[config.mk]
export PLATFORM = asap7
export DESIGN_NAME = xor_rr_sched
export DESIGN_NICKNAME = d
export VERILOG_FILES = /design/src/rtl/xor_rr_sched.sv
export SDC_FILE = /design/constraint.sdc
export NUM_CORES = 1
export LEC_CHECK = 0
export ABC_AREA = 1
export ABC_CLOCK_PERIOD_IN_PS = 710
export BUFFER_PORTS_ARGS = -buffer_cell BUFx2_ASAP7_75t_R
export CAP_MARGIN = 40
export CORE_UTILIZATION = 32
export CORNER = WC
export CTS_CLUSTER_SIZE = 14
export DETAILED_ROUTE_END_ITERATION = 12
export MAX_ROUTING_LAYER = M5
export PLACE_DENSITY = 0.57
export SYNTH_ARGS = -nofsm -noshare
export SYNTH_HDL_FRONTEND = slang
export SYNTH_SLANG_ARGS = --single-unit
[constraint.sdc]
# times in ps, capacitances in fF
create_clock -name clk -period 710 [get_ports clk]
set_input_delay 0 -clock clk [delete_from_list [all_inputs] [get_ports clk]]
set_output_delay 0 -clock clk [all_outputs]
set_load 10 [all_outputs]
[src/rtl/xor_rr_sched.sv]
// xor_rr_sched: round-robin arbiter time-sharing one bit-serial XOR cell.
// Define XOR_SCHED_PARITY_EN to add the res_par output.

module xor_nand_cell (
    input  logic a,
    input  logic b,
    output logic y
);
    logic n0;
    logic n1;
    logic n2;

    assign n0 = ~(a & b);
    assign n1 = ~(a & n0);
    assign n2 = ~(b & n0);
    assign y  = ~(n1 & n2);
endmodule

module xor_rr_sched #(
    parameter  int NREQ = 4,
    parameter  int W    = 8,
    localparam int IDW  = (NREQ > 1) ? $clog2(NREQ) : 1
) (
    input  logic              clk,
    input  logic              rst,
    input  logic [NREQ-1:0]   req,
    input  logic [NREQ*W-1:0] op_a,
    input  logic [NREQ*W-1:0] op_b,
    output logic [NREQ-1:0]   gnt,
    output logic              busy,
    output logic [W-1:0]      res,
    output logic [IDW-1:0]    res_id,
    output logic              res_valid
`ifdef XOR_SCHED_PARITY_EN
    ,
    output logic              res_par
`endif
);
    localparam int CW = (W > 1) ? $clog2(W) : 1;

    typedef enum logic [1:0] {
        IDLE,
        BUSY,
        DONE
    } state_t;

    state_t         state;
    logic [W-1:0]   sa;
    logic [W-1:0]   sb;
    logic [W-1:0]   sr;
    logic [CW-1:0]  cnt;
    logic [IDW-1:0] sel;
    logic [IDW-1:0] last;
    logic [IDW-1:0] pick;
    logic [IDW-1:0] idx;
    logic           found;
    logic           xbit;
    logic [W:0]     sr_cat;
    logic [W-1:0]   sr_nxt;
    logic [W-1:0]   av [NREQ];
    logic [W-1:0]   bv [NREQ];
`ifdef XOR_SCHED_PARITY_EN
    logic           pacc;
`endif

    xor_nand_cell u_cell (
        .a (sa[0]),
        .b (sb[0]),
        .y (xbit)
    );

    // New bit enters at the MSB so the LSB-first stream lands in order.
    assign sr_cat = {xbit, sr};
    assign sr_nxt = sr_cat[W:1];

    // Unpack the flat operand buses into per-requester words.
    always_comb begin
        for (int i = 0; i < NREQ; i++) begin
            av[i] = op_a[i*W +: W];
            bv[i] = op_b[i*W +: W];
        end
    end

    // Round-robin pick: first request above the last grant, wrapping.
    always_comb begin
        pick  = '0;
        idx   = '0;
        found = 1'b0;
        for (int k = 1; k <= NREQ; k++) begin
            idx = IDW'((int'(last) + k) % NREQ);
            if (!found && req[idx]) begin
                found = 1'b1;
                pick  = idx;
            end
        end
    end

    // Sequencer: arbitrate in IDLE, shift W bits in BUSY, publish in DONE.
    always_ff @(posedge clk) begin
        if (rst) begin
            state     <= IDLE;
            sa        <= '0;
            sb        <= '0;
            sr        <= '0;
            cnt       <= '0;
            sel       <= '0;
            last      <= IDW'(NREQ - 1);
            gnt       <= '0;
            busy      <= 1'b0;
            res       <= '0;
            res_id    <= '0;
            res_valid <= 1'b0;
`ifdef XOR_SCHED_PARITY_EN
            pacc      <= 1'b0;
            res_par   <= 1'b0;
`endif
        end else begin
            gnt       <= '0;
            res_valid <= 1'b0;
            unique case (state)
                IDLE: begin
                    if (found) begin
                        sa        <= av[pick];
                        sb        <= bv[pick];
                        sr        <= '0;
                        cnt       <= CW'(W - 1);
                        sel       <= pick;
                        last      <= pick;
                        gnt[pick] <= 1'b1;
                        busy      <= 1'b1;
                        state     <= BUSY;
`ifdef XOR_SCHED_PARITY_EN
                        pacc      <= 1'b0;
`endif
                    end
                end
                BUSY: begin
                    sa  <= sa >> 1;
                    sb  <= sb >> 1;
                    sr  <= sr_nxt;
                    cnt <= cnt - 1'b1;
`ifdef XOR_SCHED_PARITY_EN
                    pacc <= pacc ^ xbit;
`endif
                    if (cnt == '0) begin
                        res       <= sr_nxt;
                        res_id    <= sel;
                        res_valid <= 1'b1;
                        state     <= DONE;
`ifdef XOR_SCHED_PARITY_EN
                        res_par   <= pacc ^ xbit;
`endif
                    end
                end
                DONE: begin
                    state <= IDLE;
                    busy  <= 1'b0;
                end
                default: begin
                    state <= IDLE;
                    busy  <= 1'b0;
                end
            endcase
        end
    end
endmodule

==> metrics.cfg, run 1 <==
[run_status]
outcome = finished, final reports clean

[detailed_routing]
drc = 0
first_pass_iters = 4
drtIter0Drc = 34
m3_length_um = 463
post_drt_via_cell_ratio = 5.842
vias = 3593
m2_length_um = 405
wl_per_cell_um = 1.576
drt-total-wl_um = 969
wl_m4_um = 63
ant_nets = 0

[place]
placed_cell_area_sq_um = 53.36
numPortBuffers = 85
dp_hpwl_um = 757.3
detailedPlace.worstSlack_ps = 43.25
gp_congestion = 0.5476

[die]
rows = 44
initial_core_util = 0.3239
die-area_sq_um = 195.4
chipWidth_um = 13.98
fp.coreArea_sq_um = 141.8
die_h_um = 13.98
io_pins = 86

[setup_path]
critPathLaunchType = register
critical_path_class = register to register
crit_top_cell = AND2x2
cp_cell_sequence = BUFx3, NAND2x1, OAI21x1, NOR2x1, AO21x1, AND2x2, INVx1, OR3x1, AND2x2, NAND3x1, BUFx2
max_stage_delay_ps = 104
crit_required_ps = 775
end_kind = register
cp_max_fo = 19
worstPathArrival_ps = 721
crit_slowest_cell = INVx1

[logic_synthesis]
post-synth-top-count-cell = OAI21x1
syn-num-nets = 457
synth_cells = 387
syn_area_sq_um = 45.93
syn_avg_cell_area_sq_um = 0.1187
synth_top_area_share = 0.3048
yosys_most_used_dff = DFFHQNx1
async_flop_share = 0
synth-seq-cells = 48
ys.warnings.count = 1
synth_seq_area_share = 0.3048
synth_top_area_cell = DFFHQNx1
ys_top_cells_by_area = DFFHQNx1, OAI21x1, AND2x2
yosysUniqueCellTypes = 26
synth_commonest_cells = OAI21x1, AND2x2, DFFHQNx1

[power_and_ir_drop]
power_density_nw_per_um2 = 8160
ir_worst_vdd_mv = 2.566
leakage_nw = 700.9

[sta]
fmax_mhz = 1526
setup_violations = 0
period_minus_slack_ps = 655.4
worst_pin_slew_ps = 206.6
max_slew_margin = 0.3545
finalWorstSetupSlack_ps = 54.60
finalCritPeriodShare = 0.9231
final.setup.tns_ps = 0
clock_skew_ps = 5.981
maxSlewViolCount = 0
hold_viol_final = 0
grt_setup_unrepaired = false

[global_routing]
grt_first_pass_wirelength_um = 1634
grt_pass1_vias = 3664
grt_max_degree = 34
overflow = 0
grt_use_total = 0.08222

[layout]
area_growth_pct = 28.86
diodes = 0
nets = 596
drive_gt1_frac = 0.4535
finish.instance_area_sq_um = 59.18

[cts]
cts_buffers = 5
ctsLongestPathBuffers = 2
worstSkewPairLatency_ps = 84
cts_htree_levels = 2
cts.clk_slew.worst_paths_ps = 42
root_buffer = BUFx4
clock-sinks = 48
tritoncts = done

[run]
drv_cap = 0

[min_path]
hold_path_class = primary input to register

per-stage QoR:
step	cells	total power (W)	hold WS [ps]	utilization
floorplan	387	0.0003754	35.24	-
global placement	546	0.0004018	64.03	0.3764
detailed placement	546	0.0004040	66.04	0.3764
CTS	612	0.0004843	1.957	0.4149
global route	615	0.0005058	1.664	0.4174
finish	615	0.0004829	2.456	0.4174
flip-flops by register name, summed over array words and instances, names as in the netlist:
register	count
busy	1
cnt	3
gnt	4
last	2
res	8
res_id	2
res_valid	1
sa	8
sb	8
sel	2
sr	7
state	2
cells in the final DEF, fill, tap and decap left out, types with 9 or more instances in the layout:
cell type | synthesis | routed
AND2x2 | 48 | 48
AO21x1 | 17 | 17
OR3x1 | 9 | 9
OA21x2 | 18 | 18
BUFx2 | 13 | 148
AOI21x1 | 28 | 28
AND3x1 | 9 | 9
NAND3x1 | 10 | 10
OAI21x1 | 55 | 55
NAND2x1 | 34 | 34
NOR2x1 | 26 | 25
INVx1 | 45 | 45
DFFHQNx1 | 48 | 48
layer usage:
metal,vias to the layer above,part of all wire,GRT usage
M1,1543,-,-
M2,1840,0.42,0.1434
M3,161,0.48,0.1261
M4,49,0.065,0.01940
M5,0,0.038,0.01749
M6,0,0,-
M7,-,0,-
final cells by class:
type                       instances  area [sq um]
tap                               88         2.566
multi-input combinational        273         28.18
clock inverter                     1       0.07290
inverter                          47         2.100
fill                             739         82.60
timing repair buffer             151         11.11
clock buffer                       7         1.152
sequential                        48         14.00
kinds of logic after synthesis:
kind of cell	Yosys count	synth area share
AND/OR/NAND/NOR	144	0.2990
AO/OA/AOI/OAI	127	0.3063
flip-flops	48	0.3048
buffers and inverters	66	0.08286
XOR/XNOR	2	0.006984
worst max-delay path, delay by kind of cell (launching register included):
| family | cells | cell delay (ps) |
|---|---|---|
| and+or+nand+nor | 6 | 277 |
| buffers and inverters | 3 | 195 |
| DFF | 1 | 81 |
| AOI/OAI and AO/OA | 2 | 76 |
worst paths after layout:
path	from	to	slack [ps]	depth (start not counted)
worst min register to register	sr[2]$_SDFFE_PP0P_	res[1]$_SDFFE_PP0P_	95	2
worst max register to register	last[0]$_SDFFE_PP1P_	sa[6]$_SDFFE_PP0P_	55	11
worst min-delay path	op_a[2]	sa[2]$_SDFFE_PP0P_	2	5
worst max-delay path	last[0]$_SDFFE_PP1P_	sa[6]$_SDFFE_PP0P_	55	11
where the power goes:
part           leakage [nW]  internal (W)  switching [W]
registers               130     0.0000895     0.00000734
clock network          23.5     0.0000261      0.0000207
logic                   548      0.000140       0.000199
total                   701      0.000255       0.000227
what timing repair did:
action,in CTS,in global routing
setup endpoints to repair,0,16
gates resized for setup,0,2
setup buffers,0,1
hold buffers,58,2
endpoints found under the hold margin,18,1
No activity file was read; power rests on OpenSTA's default activity.
==> run 2, diff against run 1 <==
BUFFER_PORTS_ARGS = unset   (was -buffer_cell BUFx2_ASAP7_75t_R)
CTS_BUF_LIST = BUFx8_ASAP7_75t_R   (was unset)
DONT_BUFFER_PORTS = 1   (was unset)
PLACE_DENSITY = 0.51   (was 0.57)
==> metrics.cfg, run 2 (same netlist as run 1, synthesis figures left out) <==
[detailed_routing]
wl_per_cell_um = 1.731
vias = 3448
drtIter0Drc = 51
drc = 0
first_pass_iters = 3
ant_nets = 0
drt-total-wl_um = 992
post_drt_via_cell_ratio = 6.017

[power_and_ir_drop]
power_frac_comb = 0.718
power_density_nw_per_um2 = 8878
seqPwrFrac = 0.195
p_sw_w = 0.0002364
ir_worst_vdd_mv = 2.952
leakage_nw = 649.3
internal_power_w = 0.0002624
clkPwrFrac = 0.087
swShare = 0.4733

[sta]
fmax_mhz = 1541
grt_setup_unrepaired = false
worst_pin_slew_ps = 213.4
clock_skew_ps = 4.478
whs_ps = -1.086
period_minus_slack_ps = 649.0
finalCritPeriodShare = 0.9140
setup_violations = 0
final.setup.tns_ps = 0
maxSlewViolCount = 0
max_slew_margin = 0.3330
hold_viol_final = 3

[setup_path]
crit_required_ps = 762
max_stage_delay_ps = 77
critPathLaunchType = register
crit_slowest_cell = DFFHQNx1
cp_cell_sequence = BUFx3, INVx1, NAND2x1, NAND2x1, NAND2x1, NOR2x1, NAND3x1, OAI21x1, INVx3, AND2x2, BUFx2, OAI21x1, BUFx2, NAND3x1, BUFx2
end_kind = register
cp_max_fo = 17
critical_path_class = register to register
worstPathArrival_ps = 701

[cts]
tritoncts = done
cts_htree_levels = 2
clock-sinks = 48
cts_buffers = 5
ctsLongestPathBuffers = 2
worstSkewPairLatency_ps = 70
root_buffer = BUFx8
cts.clk_slew.worst_paths_ps = 28

[layout]
top_regs = res x8, sa x8, sb x8
layout_commonest_cell = BUFx2
area_growth_pct = 22.48
nets = 554
drive_gt1_frac = 0.4062
diodes = 0
final_cell_mix = BUFx2, OAI21x1, AND2x2, DFFHQNx1, INVx1
post-route-util = 0.3968

[die]
initial_core_util = 0.3239
io_pins = 86
chipWidth_um = 13.98
die-area_sq_um = 195.4
rows = 44
fp.coreArea_sq_um = 141.8
die_h_um = 13.98

[global_routing]
grt_use_total = 0.08362
grt_max_degree = 27
overflow = 0
grt_pass1_vias = 3576
grt_first_pass_wirelength_um = 1654

[run_status]
outcome = complete, but fails checks
violations = negative hold slack

[place]
numPortBuffers = 0
dp_hpwl_um = 724.4
gp_congestion = 0.5680

[run]
drv_cap = 0

[min_path]
hold_path_class = primary input to register

==> run 2: cell types whose count changed in the layout (fill, tap and decap cells not counted) <==
cell          delta
CKINVDCx5p33     +1
BUFx8            +5
BUFx4            -5
BUFx3            +1
BUFx10           -1
INVx3            +1
BUFx24           -1
BUFx2           -43
==> run 2: metrics by stage <==
| step | worst slack (ps) | total power [W] | cells | cell area (sq um) |
|---|---|---|---|---|
| final | 61.04 | 0.0004994 | 573 | 56.25 |
| after global routing | 27.92 | 0.0005235 | 573 | 56.25 |
| after CTS | 9.692 | 0.0004983 | 571 | 55.93 |
| after detailed placement | 36.90 | 0.0003979 | 462 | 47.22 |
| after global placement | 57.35 | 0.0003955 | 462 | 47.22 |
| after floorplan | 194.7 | 0.0003754 | 387 | 45.93 |
==> run 2: repair_timing <==
action | CTS | global route
endpoints found under the setup margin | 0 | 16
setup buffers | 0 | 2
gates resized for setup | 0 | 3
endpoints found under the hold margin | 22 | 0
hold buffers | 101 | 0
==> run 2: power by group through the flow <==
stage                     Sequential (W)   Clock, W  Combinational [W]
after floorplan                0.0000987          0           0.000277
after global placement          0.000100          0           0.000295
after detailed placement       0.0000998          0           0.000298
after CTS                      0.0000975  0.0000439           0.000357
after global routing           0.0000982  0.0000458           0.000379
final                          0.0000974  0.0000433           0.000359
==> run 2: routing by layer <==
layer	global-route usage	wire length, um
M5	0.01877	36
M6	-	0
M2	0.1517	424
M3	0.1250	460
M7	-	0
M4	0.01654	70
==> run 2: layout make-up <==
type	instances	area [sq um]
fill	727	85.53
multi-input combinational	273	28.18
sequential	48	14.00
timing repair buffer	109	8.063
tap	88	2.566
inverter	47	2.100
clock buffer	5	0.8748
clock inverter	3	0.4666
==> run 2: critical path, delay by kind of cell, from the launching register on <==
kind	cells	cell delay, ps
buffers and inverters	6	274
AO/OA/AOI/OAI	2	68
flip-flops	1	77
AND/OR/NAND/NOR	7	206
==> run 2: final timing paths <==
| check | to | cells after the start | start | slack [ps] |
|---|---|---|---|---|
| worst max-delay path | sa[2]$_SDFFE_PP0P_ | 15 | last[0]$_SDFFE_PP1P_ | 61 |
| worst min-delay path | sb[4]$_SDFFE_PP0P_ | 5 | op_b[28] | -1 |
| worst max register to register | sa[2]$_SDFFE_PP0P_ | 15 | last[0]$_SDFFE_PP1P_ | 61 |
| worst min register to register | busy$_SDFFE_PP0P_ | 2 | busy$_SDFFE_PP0P_ | 97 |
==> run 3, diff against run 2 <==
CELL_PAD_IN_SITES_DETAIL_PLACEMENT = 0   (was unset)
CELL_PAD_IN_SITES_GLOBAL_PLACEMENT = 1   (was unset)
PLACE_DENSITY = 0.62   (was 0.51)
==> metrics.cfg, run 3 (same netlist as run 1, synthesis figures left out) <==
[run_status]
outcome = complete, but fails checks
violations = negative hold slack

[setup_path]
end_kind = register
critical_path_class = register to register
cp_max_fo = 17
worstRegToRegCells = 15
r2r_end = sb[2]$_SDFFE_PP0P_
ff2ff_setup_slack_ps = 42
timing.rr.start = last[0]$_SDFFE_PP1P_
critPathLaunchType = register
crit_required_ps = 763
worstPathArrival_ps = 721

[min_path]
hold_depth = 5
whs_endpoint = sa[1]$_SDFFE_PP0P_
hold_path_class = primary input to register
min_from = op_a[25]

[layout]
diodes = 0
filler_cell_count = 719
drive_gt1_frac = 0.4082
nets = 554
top_regs = res x8, sa x8, sb x8
layout_commonest_cell = BUFx2
final_cell_mix = BUFx2, OAI21x1, AND2x2, DFFHQNx1, INVx1
area_growth_pct = 22.03
finish.instance_area_sq_um = 56.05

[power_and_ir_drop]
leakage_nw = 648.7
ir_worst_vdd_mv = 2.563
power_density_nw_per_um2 = 8889

[cts]
clock-sinks = 48
cts.clk_slew.worst_paths_ps = 28
cts_buffers = 5
ctsLongestPathBuffers = 2
root_buffer = BUFx8
cts_htree_levels = 2
tritoncts = done
worstSkewPairLatency_ps = 70

[sta]
fmax_mhz = 1498
hold_viol_final = 3
setup_violations = 0
max_slew_margin = 0.3248
clock_skew_ps = 3.814
maxSlewViolCount = 0
period_minus_slack_ps = 667.7
worst_pin_slew_ps = 216.1
final.setup.tns_ps = 0
grt_setup_unrepaired = false
finalCritPeriodShare = 0.9405
whs_ps = -2.282

[global_routing]
grt_first_pass_wirelength_um = 1626
grt_max_degree = 28
overflow = 0
grt_pass1_vias = 3414
grt_use_total = 0.08371

[die]
die-area_sq_um = 195.4
rows = 44
initial_core_util = 0.3239
fp.coreArea_sq_um = 141.8
die_h_um = 13.98
io_pins = 86
chipWidth_um = 13.98

[place]
dp_hpwl_um = 706.1
placed_cell_area_sq_um = 47.24
numPortBuffers = 0
gp_congestion = 0.5598

[detailed_routing]
wl_per_cell_um = 1.703
post_drt_via_cell_ratio = 5.997
drc = 0
drt-total-wl_um = 976
first_pass_iters = 3
drtIter0Drc = 38
ant_nets = 0
vias = 3436

[run]
drv_cap = 0

-- run 3: cell count changes in the layout (fill, tap and decap cells not counted) --
cell,delta
BUFx2,+2
BUFx3,-2
CKINVDCx5p33,-1
INVx1,-1
INVx2,+1
INVx3,-1
INVx4,+1
INVx6,+1
-- run 3: final cells by class --
class / count / area [sq um] / share of cell area
tap: 88 / 2.566 / 0.04579
clock inverter: 3 / 0.2770 / 0.004943
sequential: 48 / 14.00 / 0.2497
clock buffer: 5 / 0.8748 / 0.01561
inverter: 47 / 2.114 / 0.03772
timing repair buffer: 109 / 8.034 / 0.1433
multi-input combinational: 273 / 28.18 / 0.5029
-- run 3: metal layers --
metal / vias to the layer above / track usage / wire length [um]
M7: - / - / 0
M6: 0 / - / 0
M3: 147 / 0.1189 / 445
M5: 0 / 0.02517 / 49
M1: 1459 / - / -
M4: 43 / 0.01757 / 62
M2: 1787 / 0.1528 / 419
-- run 3: per-stage QoR --
step / setup slack (ps) / util / power (W) / instances / hold slack (ps)
floorplan: 194.7 / - / 0.0003754 / 387 / 35.24
global route: 2.423 / 0.3953 / 0.0005222 / 573 / 2.113
finish: 42.27 / 0.3953 / 0.0004982 / 573 / -2.282
detailed placement: 41.09 / 0.3332 / 0.0003968 / 462 / -3.169
CTS: 15.23 / 0.3933 / 0.0004973 / 571 / -1.659
global placement: 55.05 / 0.3332 / 0.0003960 / 462 / -3.465
-- run 3: how the worst max path moves through the flow --
| stage | from | endpoint | slack, ps | depth (start not counted) |
|---|---|---|---|---|
| global route | last[0]$_SDFFE_PP1P_ | sb[2]$_SDFFE_PP0P_ | 2 | 15 |
| CTS | last[0]$_SDFFE_PP1P_ | sb[6]$_SDFFE_PP0P_ | 15 | 13 |
| global placement | last[0]$_SDFFE_PP1P_ | sb[6]$_SDFFE_PP0P_ | 55 | 12 |
| finish | last[0]$_SDFFE_PP1P_ | sb[2]$_SDFFE_PP0P_ | 42 | 15 |
| floorplan | last[0]$_SDFFE_PP1P_ | sa[5]$_SDFFE_PP0P_ | 195 | 13 |
| detailed placement | last[0]$_SDFFE_PP1P_ | sb[6]$_SDFFE_PP0P_ | 41 | 12 |
-- run 3: worst max-delay path, cell delays in order, from the launching register on --
cell	delay [ps]
DFFHQNx1	75
BUFx2	82
INVx1	64
NAND2x1	38
NAND2x1	25
NOR2x1	20
NOR2x1	25
NAND2x1	23
NOR2x1	26
NOR2x1	28
NOR2x2	53
NOR2x2	71
OAI21x1	31
BUFx2	37
NAND3x1	16
BUFx2	32
-- run 3: what timing repair did --
item | in CTS | in global routing
hold buffers | 101 | 0
setup endpoints to repair | 0 | 16
gates resized for setup | 0 | 2
setup buffers | 0 | 2
hold endpoints to repair | 21 | 0
-- run 3: where the power goes --
group	switching, W	internal [W]	total, W	leakage, nW
registers	0.00000715	0.0000900	0.0000973	130
logic	0.000205	0.000151	0.000357	498
clock network	0.0000227	0.0000207	0.0000434	21.1
total	0.000235	0.000262	0.000498	649
